**src/rtl/lsa_pkg.sv**
```systemverilog
// Shared types and helpers for the load reservation-station array:
// station status flags, issue FSM states and tag arithmetic.
package lsa_pkg;

  typedef enum logic [1:0] {
    S_IDLE   = 2'd0,
    S_REQ    = 2'd1,
    S_RESULT = 2'd2
  } lsa_state_e;

  typedef struct packed {
    logic busy;
    logic base_ready;
    logic issued;
  } lsa_flags_t;

  function automatic int unsigned tag_none_val(input int unsigned tw);
    return (32'd1 << tw) - 32'd1;
  endfunction

  function automatic int unsigned station_tag(input int unsigned tag_base, input int unsigned idx);
    return tag_base + idx;
  endfunction

endpackage

```
**src/rtl/age_matrix.sv**
```systemverilog
// Allocation-order tracker: age_q[i][j]=1 means station i was allocated before j.
// Grants the single requester that no other requester is older than.
module age_matrix #(
  parameter int N = 4
) (
  input  logic         clk,
  input  logic         reset,
  input  logic [N-1:0] set_i,
  input  logic [N-1:0] clr_i,
  input  logic [N-1:0] req_i,
  output logic [N-1:0] gnt_o
);

  logic [N-1:0][N-1:0] age_q;
  logic [N-1:0][N-1:0] age_d;
  logic [N-1:0]        blocked_s;

  // New entry becomes youngest: its row clears, every other row marks it as younger.
  always_comb begin
    age_d = age_q;
    for (int i = 0; i < N; i++) begin
      for (int j = 0; j < N; j++) begin
        age_d[i][j] = clr_i[i] ? 1'b0 : (set_i[j] ? 1'b1 : age_q[i][j]);
      end
    end
  end

  // Oldest-requester grant.
  always_comb begin
    blocked_s = '0;
    for (int i = 0; i < N; i++) begin
      for (int j = 0; j < N; j++) begin
        blocked_s[i] = blocked_s[i] | (req_i[j] & age_q[j][i]);
      end
    end
    gnt_o = req_i & ~blocked_s;
  end

  // Matrix state register.
  always_ff @(posedge clk) begin
    if (reset) begin
      age_q <= '0;
    end else begin
      age_q <= age_d;
    end
  end

endmodule

```
**src/rtl/load_station_array.sv**
```systemverilog
// Load reservation-station array: captures base operands from the CDB, issues
// the oldest ready load to memory and offers its result back to the CDB.
module load_station_array
  import lsa_pkg::*;
#(
  parameter int N_ST     = 4,
  parameter int DW       = 16,
  parameter int TW       = 4,
  parameter int TAG_BASE = 2,
  parameter logic [TW-1:0] TAG_NONE = TW'(tag_none_val(TW))
) (
  input  logic                        clk,
  input  logic                        reset,
  input  logic                        alloc_valid,
  input  logic [TW-1:0]               alloc_reg,
  input  logic [DW-1:0]               alloc_base,
  input  logic                        alloc_base_ready,
  input  logic [TW-1:0]               alloc_base_src,
  input  logic [DW-1:0]               alloc_offset,
  output logic [TW-1:0]               next_tag,
  output logic [$clog2(N_ST+1)-1:0]   free_count,
  input  logic                        cdb_valid,
  input  logic [TW-1:0]               cdb_tag,
  input  logic [DW-1:0]               cdb_data,
  output logic                        mem_req,
  output logic [DW-1:0]               mem_addr,
  input  logic                        mem_ack,
  input  logic [DW-1:0]               mem_data,
  output logic                        load_out_valid,
  output logic [DW-1:0]               load_out_data,
  output logic [TW-1:0]               load_out_tag,
  output logic [TW-1:0]               load_out_reg,
  input  logic                        load_out_ack
);

  localparam int IW = $clog2(N_ST);
  localparam int CW = $clog2(N_ST + 1);

  function automatic logic [TW-1:0] tag_of(input logic [IW-1:0] idx);
    return TW'(station_tag(TAG_BASE, 32'(idx)));
  endfunction

  lsa_state_e    state_q, state_d;
  lsa_flags_t    flags_q [N_ST];
  lsa_flags_t    flags_d [N_ST];
  logic [TW-1:0] reg_q   [N_ST];
  logic [TW-1:0] reg_d   [N_ST];
  logic [TW-1:0] src_q   [N_ST];
  logic [TW-1:0] src_d   [N_ST];
  logic [DW-1:0] base_q  [N_ST];
  logic [DW-1:0] base_d  [N_ST];
  logic [DW-1:0] off_q   [N_ST];
  logic [DW-1:0] off_d   [N_ST];

  logic [IW-1:0] sel_q;
  logic [DW-1:0] mem_addr_q, out_data_q;
  logic [TW-1:0] out_tag_q, out_reg_q;
  logic          out_valid_q;

  logic [N_ST-1:0] free_vec_s, elig_s, gnt_s, alloc_oh_s, free_oh_s;
  logic [IW-1:0]   alloc_idx_s, gnt_idx_s;
  logic [CW-1:0]   free_cnt_s;
  logic            any_free_s, alloc_fire_s, own_fire_s, issue_s;
  logic            cdb_hit_a_s, own_hit_a_s, alloc_ready_s;
  logic [DW-1:0]   alloc_bval_s, addr_s;

  assign any_free_s   = |free_vec_s;
  assign alloc_fire_s = alloc_valid & any_free_s;
  assign own_fire_s   = out_valid_q & load_out_ack;
  assign issue_s      = (state_q == S_IDLE) & (|elig_s);
  // A not-yet-ready base can be satisfied by a broadcast in the allocation cycle.
  assign cdb_hit_a_s   = cdb_valid & (alloc_base_src == cdb_tag);
  assign own_hit_a_s   = own_fire_s & (alloc_base_src == out_tag_q);
  assign alloc_ready_s = alloc_base_ready | cdb_hit_a_s | own_hit_a_s;
  assign alloc_bval_s  = alloc_base_ready ? alloc_base :
                         (cdb_hit_a_s ? cdb_data : (own_hit_a_s ? out_data_q : alloc_base));

  assign next_tag       = any_free_s ? tag_of(alloc_idx_s) : TAG_NONE;
  assign free_count     = free_cnt_s;
  assign mem_req        = (state_q == S_REQ);
  assign mem_addr       = mem_addr_q;
  assign load_out_valid = out_valid_q;
  assign load_out_data  = out_data_q;
  assign load_out_tag   = out_tag_q;
  assign load_out_reg   = out_reg_q;

  // Free-slot scan (lowest index first), eligibility and one-hot update vectors.
  always_comb begin
    free_vec_s  = '0;
    elig_s      = '0;
    free_cnt_s  = '0;
    alloc_idx_s = '0;
    for (int i = N_ST - 1; i >= 0; i--) begin
      free_vec_s[i] = ~flags_q[i].busy;
      elig_s[i]     = flags_q[i].busy & flags_q[i].base_ready & ~flags_q[i].issued;
      free_cnt_s    = free_cnt_s + CW'(free_vec_s[i]);
      alloc_idx_s   = free_vec_s[i] ? IW'(i) : alloc_idx_s;
    end
    alloc_oh_s = '0;
    free_oh_s  = '0;
    for (int i = 0; i < N_ST; i++) begin
      alloc_oh_s[i] = alloc_fire_s & (alloc_idx_s == IW'(i));
      free_oh_s[i]  = own_fire_s & (sel_q == IW'(i));
    end
  end

  age_matrix #(.N(N_ST)) u_age (
    .clk   (clk),
    .reset (reset),
    .set_i (alloc_oh_s),
    .clr_i (alloc_oh_s | free_oh_s),
    .req_i (elig_s),
    .gnt_o (gnt_s)
  );

  // Grant index and the winner's effective address.
  always_comb begin
    gnt_idx_s = '0;
    for (int i = 0; i < N_ST; i++) begin
      gnt_idx_s = gnt_s[i] ? IW'(i) : gnt_idx_s;
    end
    addr_s = base_q[gnt_idx_s] + off_q[gnt_idx_s];
  end

  // Per-station next state: allocate, snoop, free on result ack, mark issued.
  always_comb begin
    for (int i = 0; i < N_ST; i++) begin
      flags_d[i] = flags_q[i];
      reg_d[i]   = reg_q[i];
      src_d[i]   = src_q[i];
      base_d[i]  = base_q[i];
      off_d[i]   = off_q[i];
      if (alloc_oh_s[i]) begin
        flags_d[i] = '{busy: 1'b1, base_ready: alloc_ready_s, issued: 1'b0};
        reg_d[i]   = alloc_reg;
        src_d[i]   = alloc_base_src;
        base_d[i]  = alloc_bval_s;
        off_d[i]   = alloc_offset;
      end else if (flags_q[i].busy && !flags_q[i].base_ready && cdb_valid && (src_q[i] == cdb_tag)) begin
        flags_d[i].base_ready = 1'b1;
        base_d[i]             = cdb_data;
      end else if (flags_q[i].busy && !flags_q[i].base_ready && own_fire_s && (src_q[i] == out_tag_q)) begin
        flags_d[i].base_ready = 1'b1;
        base_d[i]             = out_data_q;
      end else if (free_oh_s[i]) begin
        flags_d[i] = '0;
      end else if (issue_s && gnt_s[i]) begin
        flags_d[i].issued = 1'b1;
      end else begin
        flags_d[i] = flags_q[i];
      end
    end
  end

  // Issue FSM next state: one load outstanding from issue until result ack.
  always_comb begin
    state_d = state_q;
    case (state_q)
      S_IDLE:   if (issue_s)    state_d = S_REQ;    else state_d = S_IDLE;
      S_REQ:    if (mem_ack)    state_d = S_RESULT; else state_d = S_REQ;
      S_RESULT: if (own_fire_s) state_d = S_IDLE;   else state_d = S_RESULT;
      default:  state_d = S_IDLE;
    endcase
  end

  // State, station storage and registered memory/result outputs.
  always_ff @(posedge clk) begin
    if (reset) begin
      state_q     <= S_IDLE;
      sel_q       <= '0;
      mem_addr_q  <= '0;
      out_valid_q <= 1'b0;
      out_data_q  <= '0;
      out_tag_q   <= TAG_NONE;
      out_reg_q   <= '0;
      for (int i = 0; i < N_ST; i++) begin
        flags_q[i] <= '0;
        reg_q[i]   <= '0;
        src_q[i]   <= '0;
        base_q[i]  <= '0;
        off_q[i]   <= '0;
      end
    end else begin
      state_q <= state_d;
      flags_q <= flags_d;
      reg_q   <= reg_d;
      src_q   <= src_d;
      base_q  <= base_d;
      off_q   <= off_d;
      if (issue_s) begin
        sel_q      <= gnt_idx_s;
        mem_addr_q <= addr_s;
      end
      if ((state_q == S_REQ) && mem_ack) begin
        out_valid_q <= 1'b1;
        out_data_q  <= mem_data;
        out_tag_q   <= tag_of(sel_q);
        out_reg_q   <= reg_q[sel_q];
      end else if (own_fire_s) begin
        out_valid_q <= 1'b0;
      end
    end
  end

endmodule

```
**config.mk**
```make
export PLATFORM = ihp-sg13g2
export DESIGN_NAME = load_station_array
export DESIGN_NICKNAME = d
export VERILOG_FILES = /design/src/rtl/lsa_pkg.sv /design/src/rtl/age_matrix.sv /design/src/rtl/load_station_array.sv
export SDC_FILE = /design/constraint.sdc
export NUM_CORES = 1
export LEC_CHECK = 0
export ABC_AREA = 0
export CORE_MARGIN = 20
export CORE_UTILIZATION = 63
export CTS_BUF_LIST = sg13g2_buf_8 sg13g2_buf_16
export CTS_CLUSTER_SIZE = 8
export DETAILED_ROUTE_END_ITERATION = 16
export DONT_BUFFER_PORTS = 1
export PLACE_DENSITY = 0.79
export SETUP_SLACK_MARGIN = 0.15
export SLEW_MARGIN = 20
export SYNTH_ARGS = -nofsm -noshare
export SYNTH_HDL_FRONTEND = slang
export SYNTH_HIERARCHICAL = 1
export SYNTH_SLANG_ARGS = --single-unit
```
**constraint.sdc**
```tcl
create_clock -name clk -period 2.55 [get_ports clk]
set_clock_uncertainty 0.1 [all_clocks]
set_input_delay 0.3825 -clock clk [delete_from_list [all_inputs] [get_ports clk]]
set_output_delay 0.3825 -clock clk [all_outputs]
set_load 0.02 [all_outputs]
```
==> out/summary.txt, run 1 <==
Outcome = finished with violations
Failing checks = setup timing
Maxcap violations = 0
Crit Reg-Reg Endpoint = mem_addr[11]
Routed wl Metal4 = 5.00 mm
Path depth of the worst reg2reg path = 17
Crit path capture = mem_addr[11]
Tmin final = 2670 ps
Leak Pwr = 737 nW
Die Width = 238 um
Hold buffers post-CTS = 0
Commonest cells after routing, fill and taps aside = nand2_1 (361), a21oi_1 (265), tiehi (233)
Crit-path cells = nand3b_1 > inv_2 > a22oi_1 > and4_2 > buf_8 > nor2_2 > a22oi_1 > nand3_1 > a21oi_1 > a221oi_1 > and2_1 > o21ai_1 > buf_2 > nand3b_1 > nand3_1 > a21o_1 > and3_1
Worst Hold Slack = 69.9 ps
Buffers and inverters on the worst path = 3
Core area = 38,100 um^2
Final setup fails = 11
WL Metal2 = 30.0 mm
CP startpoint kind = flop
FF/Latch Area = 11,400 um^2
Clock Tree Root = buf_8
Total die area = 56,700 um^2
Via density = 6.50
HPWL Detailed = 44.4 mm
Most common cell after layout, fill and taps aside = nand2_1
Max-fanout violation count = 0
Worst-path clk slew = 30 ps
WP data arrival = 2740 ps
Num rows = 51
Via count = 13,000
Global-route wire length before repair = 91.7 mm
DRC violations left = 0
Vias in the first global route = 12,300
CTS H-tree depth = 3
Distinct cell type count after synthesis = 35
Critical path launch point = flags_q[9]
I/O Pins = 132
Peak supply drop = 8240 uV
PortBufs = 0
Starting DRC count in detailed routing = 1,160
Antenna viol nets, final = 0
Setup crit end kind = flop
Clock buffer count from CTS = 39
Worst skew pair latency = 300 ps
Post-route cell area = 29,200 um^2
Clock Sinks = 233
Area delta synth->final = 17.8%
Slowest cell on the critical path = and4_2
Initial antenna violation count = 0
Fmax = 374 MHz
Antenna Cells = 0
GRT overflow = 0
Die height = 238 um
Largest stage delay, worst path = 310 ps
Reg2Reg Launch Point = flags_q[9]
Period utilisation layout = 105%
FF+latch count, synth = 233
Total wire length = 60.6 mm
Hold violation count in the final report = 0
Syn Std Cell Area = 24,700 um^2
CP top delay family = simple AND/OR/NAND/NOR gates
Drt wl/cell = 30.3 um
Max Transition Viols Final = 0
DP Area = 26,500 um^2
CTS max path bufs = 3
Critical Path Fanout Max = 8
Multi-input logic area = 12,000 um^2
GRT Util Overall = 13.7%
Syn_area_per_cell = 15.2 um^2
Post-synth top area share = 46.1%
Largest net degree at the start of global routing = 235
CTS tree = built
Nets = 2,080
Path type of the worst setup path = reg2reg
Register-to-register setup slack = -120 ps
Number of tapcells = 0
Warnings, synthesis = 4
Worst slew margin = 80.6%
Cell taking the most area after synthesis = dfrbpq_1
Slew @ Worst Pin = 487 ps
Unrepaired setup endpoints after global routing = true
HP Class = in2reg
Critical path depth in cells = 17
Fill cells = 1,603
Pre-Repair DR Iteration Count = 5
Biggest regs = base_q (64), off_q (64)
Syn Inst Count = 1,623
Post-synthesis sequential area ratio = 46.1%
Synth Flop Type = dfrbpq_1
GP Congestion = 0.554
PD cells = 302 nW/um^2
CP Data Required Time = 2620 ps
Top post-synthesis cells by area = dfrbpq_1 (46%), nand2_1 (11%), a21oi_1 (10%), mux2_1 (5.8%), a22oi_1 (3.8%)
Setup ws final = -123 ps
Metal3 Wirelength = 25.3 mm
Initial Utilization = 64.9%
Share of layout cells above drive strength 1 = 6.25%
[cell usage after synthesis, types with 4 or more instances]
master      n
nand3_1    17
a21o_1     12
nand4_1    12
nand2_1   364
buf_2      21
nand2b_1   22
nor2_1     88
buf_8       6
nor4_1      7
nand3b_1    8
a22oi_1    86
a21oi_1   273
nor2_2      4
buf_1     107
nor3_1     30
or2_1      10
inv_1      35
nor2b_1    26
a221oi_1    6
and2_1     24
xor2_1     23
mux2_1     79
xnor2_1    45
and4_1      6
o21ai_1    54
dfrbpq_1  233
mux4_1      5
[per-layer routing]
metal	track usage, %	up-vias	part of all wire (%)
Metal1	-	6236	-
Metal2	35.3	5995	50
Metal3	20.3	735	42
Metal4	0.988	27	8.3
Metal5	0	-	0.41
[cells by family (layout without fill, tap and decap cells)]
logic type	Yosys count	count (layout)	synth area share, %
multiplexers	86	86	6.72
flip-flops	233	233	46.1
AO/OA/AOI/OAI	431	431	16.7
other	2	233	0.0587
AND/OR/NAND/NOR	628	628	20.4
XOR/XNOR	68	68	3.99
buffers and inverters	175	320	5.98
[where the power goes]
group | internal, W | switching [W]
sequential | 0.00506 | 0.0000478
clock | 0.00214 | 0.00112
combinational | 0.000168 | 0.000285
[what timing repair did]
item | in CTS | in global routing
resized for setup | 21 | 51
hold endpoints to repair | 0 | 0
endpoints found under the setup margin | 11 | 30
pin swaps | 36 | 28
setup buffers | 53 | 20
[stage by stage]
step | setup slack, ps | utilization (%) | instances | total power (W) | setup TNS [ps]
6_report | -123 | 76.5 | 1999 | 0.00882 | -921
5_1_grt | -241 | 76.5 | 1999 | 0.00899 | -2610
4_1_cts | 77.6 | 75.2 | 1979 | 0.00878 | 0
3_5_place_dp | -101 | 69.4 | 1883 | 0.00555 | -552
3_3_place_gp | 41.1 | 69.4 | 1883 | 0.00554 | 0
2_1_floorplan | 236 | - | 1854 | 0.00547 | 0
[cell type report]
class	instances	share of cell area, %
clock buffers	42	5.86
flip-flops and latches	233	39.2
repair buffers	242	7.46
clock inverters	1	0.0187
inverters	35	0.691
tie cells	233	5.80
multi-input cells	1213	41.0
[how the worst min path moves through the flow]
| stage | endpoint | depth (start not counted) | slack (ps) | from |
|---|---|---|---|---|
| finish | base_q[14] | 1 | 70 | reset |
| global route | reg_q[1] | 2 | 60 | alloc_reg[1] |
| CTS | reg_q[7] | 2 | 70 | alloc_reg[3] |
| detailed placement | flags_q[9] | 2 | 180 | flags_q[9] |
| global placement | flags_q[6] | 2 | 180 | flags_q[6] |
| floorplan | flags_q[0] | 2 | 160 | flags_q[0] |
No activity file was read; power rests on OpenSTA's default activity.
==> run 2: changes to the inputs <==
--- a/config.mk
+++ b/config.mk
@@ -7,12 +7,12 @@
 export LEC_CHECK = 0
 export ABC_AREA = 0
 export CORE_MARGIN = 20
-export CORE_UTILIZATION = 63
+export CORE_UTILIZATION = 30
 export CTS_BUF_LIST = sg13g2_buf_8 sg13g2_buf_16
 export CTS_CLUSTER_SIZE = 8
 export DETAILED_ROUTE_END_ITERATION = 16
 export DONT_BUFFER_PORTS = 1
-export PLACE_DENSITY = 0.79
+export PLACE_DENSITY = 0.41
 export SETUP_SLACK_MARGIN = 0.15
 export SLEW_MARGIN = 20
 export SYNTH_ARGS = -nofsm -noshare
==> out/summary.txt, run 2 (synthesis results as in run 1) <==
Outcome = finished, final reports clean (was finished with violations)
Worst skew pair latency = 270 ps (was 300 ps)
Total wire length = 66.2 mm (was 60.6 mm)
Number of tapcells = 0 (unchanged)
CTS H-tree depth = 3 (unchanged)
CP startpoint kind = flop (unchanged)
Hold violation count in the final report = 0 (unchanged)
Critical path launch point = flags_q[3] (was flags_q[9])
Max-fanout violation count = 0 (unchanged)
Die height = 327 um (was 238 um)
CTS tree = built (unchanged)
Global-route wire length before repair = 97.0 mm (was 91.7 mm)
Worst Hold Depth = 1 (unchanged)
Via count = 11,900 (was 13,000)
DRC violations left = 0 (unchanged)
Clock buffer count from CTS = 39 (unchanged)
PortBufs = 0 (unchanged)
Share of layout cells above drive strength 1 = 5.67% (was 6.25%)
Worst-path clk slew = 30 ps (about the same)
GRT overflow = 0 (unchanged)
Fill cells = 5,331 (was 1,603)
Worst hold start = reset (unchanged)
Largest net degree at the start of global routing = 235 (unchanged)
Area delta synth->final = 17.1% (was 17.8%)
Setup crit end kind = flop (unchanged)
Antenna Cells = 0 (unchanged)
Initial Utilization = 30.5% (was 64.9%)
Peak supply drop = 7580 uV (was 8240 uV)
Die Width = 327 um (was 238 um)
CTS max path bufs = 3 (unchanged)
Clock Tree Root = buf_16 (was buf_8)
Leak Pwr = 3370 nW (was 737 nW)
Reg2Reg Launch Point = flags_q[3] (was flags_q[9])
Commonest cells after routing, fill and taps aside = nand2_1 (364), a21oi_1 (268), dfrbpq_1 (233), tiehi (233), buf_1 (179) (was nand2_1 (361), a21oi_1 (265), tiehi (233))
Tmin final = 2450 ps (was 2670 ps)
GRT Util Overall = 8.00% (was 13.7%)
Routed wl Metal4 = 995 um (was 5.00 mm)
Register-to-register setup slack = 100 ps (was -120 ps)
Slew @ Worst Pin = 505 ps (was 487 ps)
GP Congestion = 0.513 (was 0.554)
Maxcap violations = 0 (unchanged)
Critical Path Fanout Max = 8 (unchanged)
Final setup fails = 0 (was 11)
Path depth of the worst reg2reg path = 19 (was 17)
Via density = 6.01 (was 6.50)
WL Metal2 = 34.6 mm (was 30.0 mm)
Pre-Repair DR Iteration Count = 5 (unchanged)
Hold Path Sink = load_out_data[10] (was base_q[14])
Multi-input logic area = 11,900 um^2 (was 12,000 um^2)
Cells after DPL = 1,891 (was 1,883)
HP Class = in2reg (unchanged)
Biggest regs = base_q (64), off_q (64) (unchanged)
Crit Reg-Reg Endpoint = mem_addr[15] (was mem_addr[11])
Path type of the worst setup path = reg2reg (unchanged)
Drt wl/cell = 33.5 um (was 30.3 um)
Core area = 81,200 um^2 (was 38,100 um^2)
Worst slew margin = 79.9% (was 80.6%)
Hold buffers post-CTS = 0 (unchanged)
Worst Hold Slack = 113 ps (was 69.9 ps)
Metal3 Wirelength = 30.6 mm (was 25.3 mm)
FF/Latch Area = 11,400 um^2 (about the same)
Clock Sinks = 233 (unchanged)
HPWL Detailed = 50.6 mm (was 44.4 mm)
Initial antenna violation count = 0 (unchanged)
Period utilisation layout = 95.9% (was 105%)
PD cells = 317 nW/um^2 (was 302 nW/um^2)
Total die area = 107,000 um^2 (was 56,700 um^2)
Final non-filler cell total = 1,975 (was 1,999)
Vias in the first global route = 12,300 (about the same)
Fmax = 409 MHz (was 374 MHz)
Antenna viol nets, final = 0 (unchanged)
Starting DRC count in detailed routing = 509 (was 1,160)
Unrepaired setup endpoints after global routing = true (unchanged)
I/O Pins = 132 (unchanged)
Max Transition Viols Final = 0 (unchanged)
Most common cell after layout, fill and taps aside = nand2_1 (unchanged)
WP data arrival = 2490 ps (was 2740 ps)
CP Data Required Time = 2590 ps (was 2620 ps)
Nets = 2,056 (was 2,080)
Num rows = 75 (was 51)
==> run 2: changes by cell type in the layout (fill, tap and decap cells not counted), moves of 4 or more <==
cell	delta
buf_1	-26
buf_8	-15
nor2_1	+5
dfrbpq_1	+4
buf_16	+7
nor2_2	-5
dfrbpq_2	-4
buf_2	+8
==> run 2: layer usage <==
layer / GRT usage, % / up-vias / share of wire (%)
Metal1: - / 6207 / -
Metal5: 0 / - / 0
Metal2: 19.0 / 5500 / 52
Metal3: 13.5 / 156 / 46
Metal4: 0.0437 / 0 / 1.5
==> run 2: repair_timing <==
item	in CTS	in global routing
endpoints found under the setup margin	11	23
setup buffers	26	15
pin swaps	31	29
resized for setup	19	19
==> run 2: per-stage QoR <==
step | utilization, % | power, W | setup TNS [ps] | setup slack [ps] | instance area [um^2]
after CTS | 35.4 | 0.00923 | 0 | 91.7 | 28800
final | 35.7 | 0.00918 | 0 | 104 | 29000
after detailed placement | 32.7 | 0.00558 | -83.8 | -35.7 | 26600
after global placement | 32.7 | 0.00557 | 0 | 16.6 | 26600
after floorplan | - | 0.00547 | 0 | 236 | 26400
after global routing | 35.7 | 0.00944 | -782 | -138 | 29000
==> run 2: layout make-up <==
| cell class | count | share of cell area (%) |
|---|---|---|
| Inverter | 35 | 0.695 |
| Timing Repair Buffer | 218 | 6.40 |
| Clock inverter | 1 | 0.0188 |
| Sequential cell | 233 | 39.4 |
| Clock buffer | 42 | 6.58 |
| Tie cell | 233 | 5.84 |
| Multi-Input combinational cell | 1213 | 41.1 |
==> run 2: worst max path at each step <==
stage | to | slack [ps] | cells after the start
3_3_place_gp | mem_addr[14] | 20 | 18
3_5_place_dp | mem_addr[15] | -40 | 18
6_report | mem_addr[15] | 100 | 19
4_1_cts | mem_addr[14] | 90 | 17
5_1_grt | mem_addr[15] | -140 | 19
2_1_floorplan | mem_addr[14] | 240 | 18
==> run 2: worst max-delay path: stages, from the launching register on <==
cell and delay [ps]:
dfrbpq_1 180, nand3b_1 100, inv_2 60, a22oi_1 80, and4_2 200, buf_8 110
mux2_2 190, a21o_1 120, nand3_1 70, buf_1 100, a21oi_2 60, a221oi_1 150
buf_2 120, and2_1 90, o21ai_1 60, buf_2 100, a22oi_1 120, o21ai_1 120
a21o_1 130, a21oi_2 60
==> run 2: power breakdown <==
part,total (W),switching [W],internal [W]
Clock,0.00364,0.00124,0.00240
Combinational,0.000434,0.000277,0.000158
Sequential,0.00511,0.0000491,0.00506
Total,0.00918,0.00157,0.00762
==> run 3: changes to the inputs <==
==> constraint.sdc (replaced) <==
create_clock -name clk -period 3.1 [get_ports clk]
set_clock_uncertainty 0.1 [all_clocks]
set_input_delay 0.465 -clock clk [delete_from_list [all_inputs] [get_ports clk]]
set_output_delay 0.465 -clock clk [all_outputs]
set_load 0.02 [all_outputs]
==> out/summary.txt, run 3 (synthesis results as in run 1) <==
Outcome = finished, final reports clean (unchanged)
Num rows = 75 (unchanged)
DRC violations left = 0 (unchanged)
Commonest cells after routing, fill and taps aside = nand2_1 (364), a21oi_1 (273), dfrbpq_1 (233), tiehi (233), buf_1 (125) (was nand2_1 (364), a21oi_1 (268), dfrbpq_1 (233), tiehi (233), buf_1 (179))
Fill cells = 5,362 (was 5,331)
Initial antenna violation count = 0 (unchanged)
Path depth of the worst reg2reg path = 18 (was 19)
Global-route wire length before repair = 94.1 mm (was 97.0 mm)
TNS Setup = 0 ps (unchanged)
HP Class = reg2reg (was in2reg)
Setup crit end kind = flop (unchanged)
Largest stage delay, worst path = 250 ps (was 200 ps)
Via density = 6.08 (was 6.01)
Total wire length = 64.5 mm (was 66.2 mm)
Antenna viol nets, final = 0 (unchanged)
Max-fanout violation count = 0 (unchanged)
Clock Sinks = 233 (unchanged)
GRT Util Overall = 7.78% (was 8.00%)
Share of layout cells above drive strength 1 = 3.80% (was 5.67%)
HPWL Detailed = 49.8 mm (was 50.6 mm)
Leak Pwr = 3410 nW (was 3370 nW)
Die height = 327 um (unchanged)
Die Width = 327 um (unchanged)
Total power = 0.00753 W (was 0.00918 W)
Core area = 81,200 um^2 (unchanged)
Slew @ Worst Pin = 511 ps (was 505 ps)
Routed wl Metal4 = 1.16 mm (was 995 um)
Final setup fails = 0 (unchanged)
Period utilisation layout = 87.5% (was 95.9%)
PD cells = 268 nW/um^2 (was 317 nW/um^2)
Clock Tree Root = buf_16 (unchanged)
WP data arrival = 2740 ps (was 2490 ps)
PortBufs = 0 (unchanged)
Pre-Repair DR Iteration Count = 5 (unchanged)
Most common cell after layout, fill and taps aside = nand2_1 (unchanged)
CTS tree = built (unchanged)
Antenna Cells = 0 (unchanged)
Worst slew margin = 79.6% (was 79.9%)
Via count = 11,500 (was 11,900)
Starting DRC count in detailed routing = 436 (was 509)
CTS max path bufs = 3 (unchanged)
CP Data Required Time = 3130 ps (was 2590 ps)
Max Transition Viols Final = 0 (unchanged)
Critical Path Fanout Max = 8 (unchanged)
Metal3 Wirelength = 30.2 mm (was 30.6 mm)
Drt wl/cell = 34.0 um (was 33.5 um)
Initial Utilization = 30.5% (unchanged)
Number of tapcells = 0 (unchanged)
Total die area = 107,000 um^2 (unchanged)
Worst-path clk slew = 30 ps (about the same)
Vias in the first global route = 11,900 (was 12,300)
Fmax = 369 MHz (was 409 MHz)
CTS H-tree depth = 3 (unchanged)
I/O Pins = 132 (unchanged)
GP Congestion = 0.509 (was 0.513)
Slowest cell on the critical path = dfrbpq_1 (was and4_2)
GRT overflow = 0 (unchanged)
Peak supply drop = 20,500 uV (was 7580 uV)
Nets = 1,978 (was 2,056)
Maxcap violations = 0 (unchanged)
Worst Hold Depth = 2 (was 1)
Biggest regs = base_q (64), off_q (64) (unchanged)
Tmin final = 2710 ps (was 2450 ps)
Path type of the worst setup path = reg2reg (unchanged)
Unrepaired setup endpoints after global routing = false (was true)
WL Metal2 = 33.2 mm (was 34.6 mm)
CP startpoint kind = flop (unchanged)
Largest net degree at the start of global routing = 235 (unchanged)
Clock buffer count from CTS = 39 (unchanged)
Worst skew pair latency = 270 ps (about the same)
Crit-path cells = nand3b_1 > inv_1 > nand2_1 > and4_2 > buf_2 > buf_1 > a22oi_1 > buf_1 > and3_1 > nor2_2 > a221oi_1 > and2_1 > o21ai_1 > buf_2 > a22oi_1 > nor2_2 > and4_1 > nor4_2 (was nand3b_1 > inv_2 > a22oi_1 > and4_2 > buf_8 > mux2_2 > a21o_1 > nand3_1 > buf_1 > a21oi_2 > a221oi_1 > buf_2 > and2_1 > o21ai_1 > buf_2 > a22oi_1 > o21ai_1 > a21o_1 > a21oi_2)
Area delta synth->final = 13.7% (was 17.1%)
Hold violation count in the final report = 0 (unchanged)
==> run 3: changes by cell type in the layout (fill, tap and decap cells not counted), sizes merged <==
cell / delta
buf: -78
==> run 3: final timing paths <==
check | start | end | slack (ps)
worst max-delay path | flags_q[2] | mem_addr[14] | 390
worst min-delay path | flags_q[0] | flags_q[0] | 190
worst max register to register | flags_q[2] | mem_addr[14] | 390
worst min register to register | flags_q[0] | flags_q[0] | 190
==> run 3: what timing repair did <==
item,4_1_cts,5_1_grt
resized for setup,0,14
endpoints found under the setup margin,0,9
hold buffers,0,0
setup buffers,0,10
==> run 3: area by class of cell <==
| type | count | area (um^2) | area share (%) |
|---|---|---|---|
| tie | 233 | 1690 | 6.01 |
| sequential | 233 | 11400 | 40.6 |
| clock buffer | 42 | 1910 | 6.77 |
| clock inverter | 1 | 5.44 | 0.0194 |
| timing repair buffer | 140 | 1060 | 3.78 |
| multi-input combinational | 1213 | 11900 | 42.1 |
| inverter | 35 | 192 | 0.684 |
==> run 3: power breakdown <==
part	switching [W]	total [W]	internal [W]
combinational	0.000215	0.000333	0.000118
clock	0.00102	0.00300	0.00197
sequential	0.0000408	0.00420	0.00416
==> run 3: through the flow <==
step	cells	setup slack (ps)	instance area, um^2	hold slack [ps]	utilization, %
after floorplan	1854	786	26400	164	-
after global placement	1844	295	26100	181	32.1
after detailed placement	1844	231	26100	183	32.1
after CTS	1887	211	28000	149	34.5
after global routing	1897	144	28100	147	34.6
final	1897	389	28100	190	34.6
==> run 3: metal layers <==
layer	up-vias	part of all wire, %	track usage, %
Metal5	-	0	0
Metal4	0	1.8	0.0636
Metal3	139	47	13.3
Metal2	5349	51	18.2
Metal1	6050	-	-
==> run 3: worst max-delay path, delay by kind of cell (launching register included) <==
| family | cells | cell delay, ps |
|---|---|---|
| flops | 1 | 250 |
| buf+inv | 5 | 580 |
| compound gates | 4 | 590 |
| simple gates | 9 | 1040 |
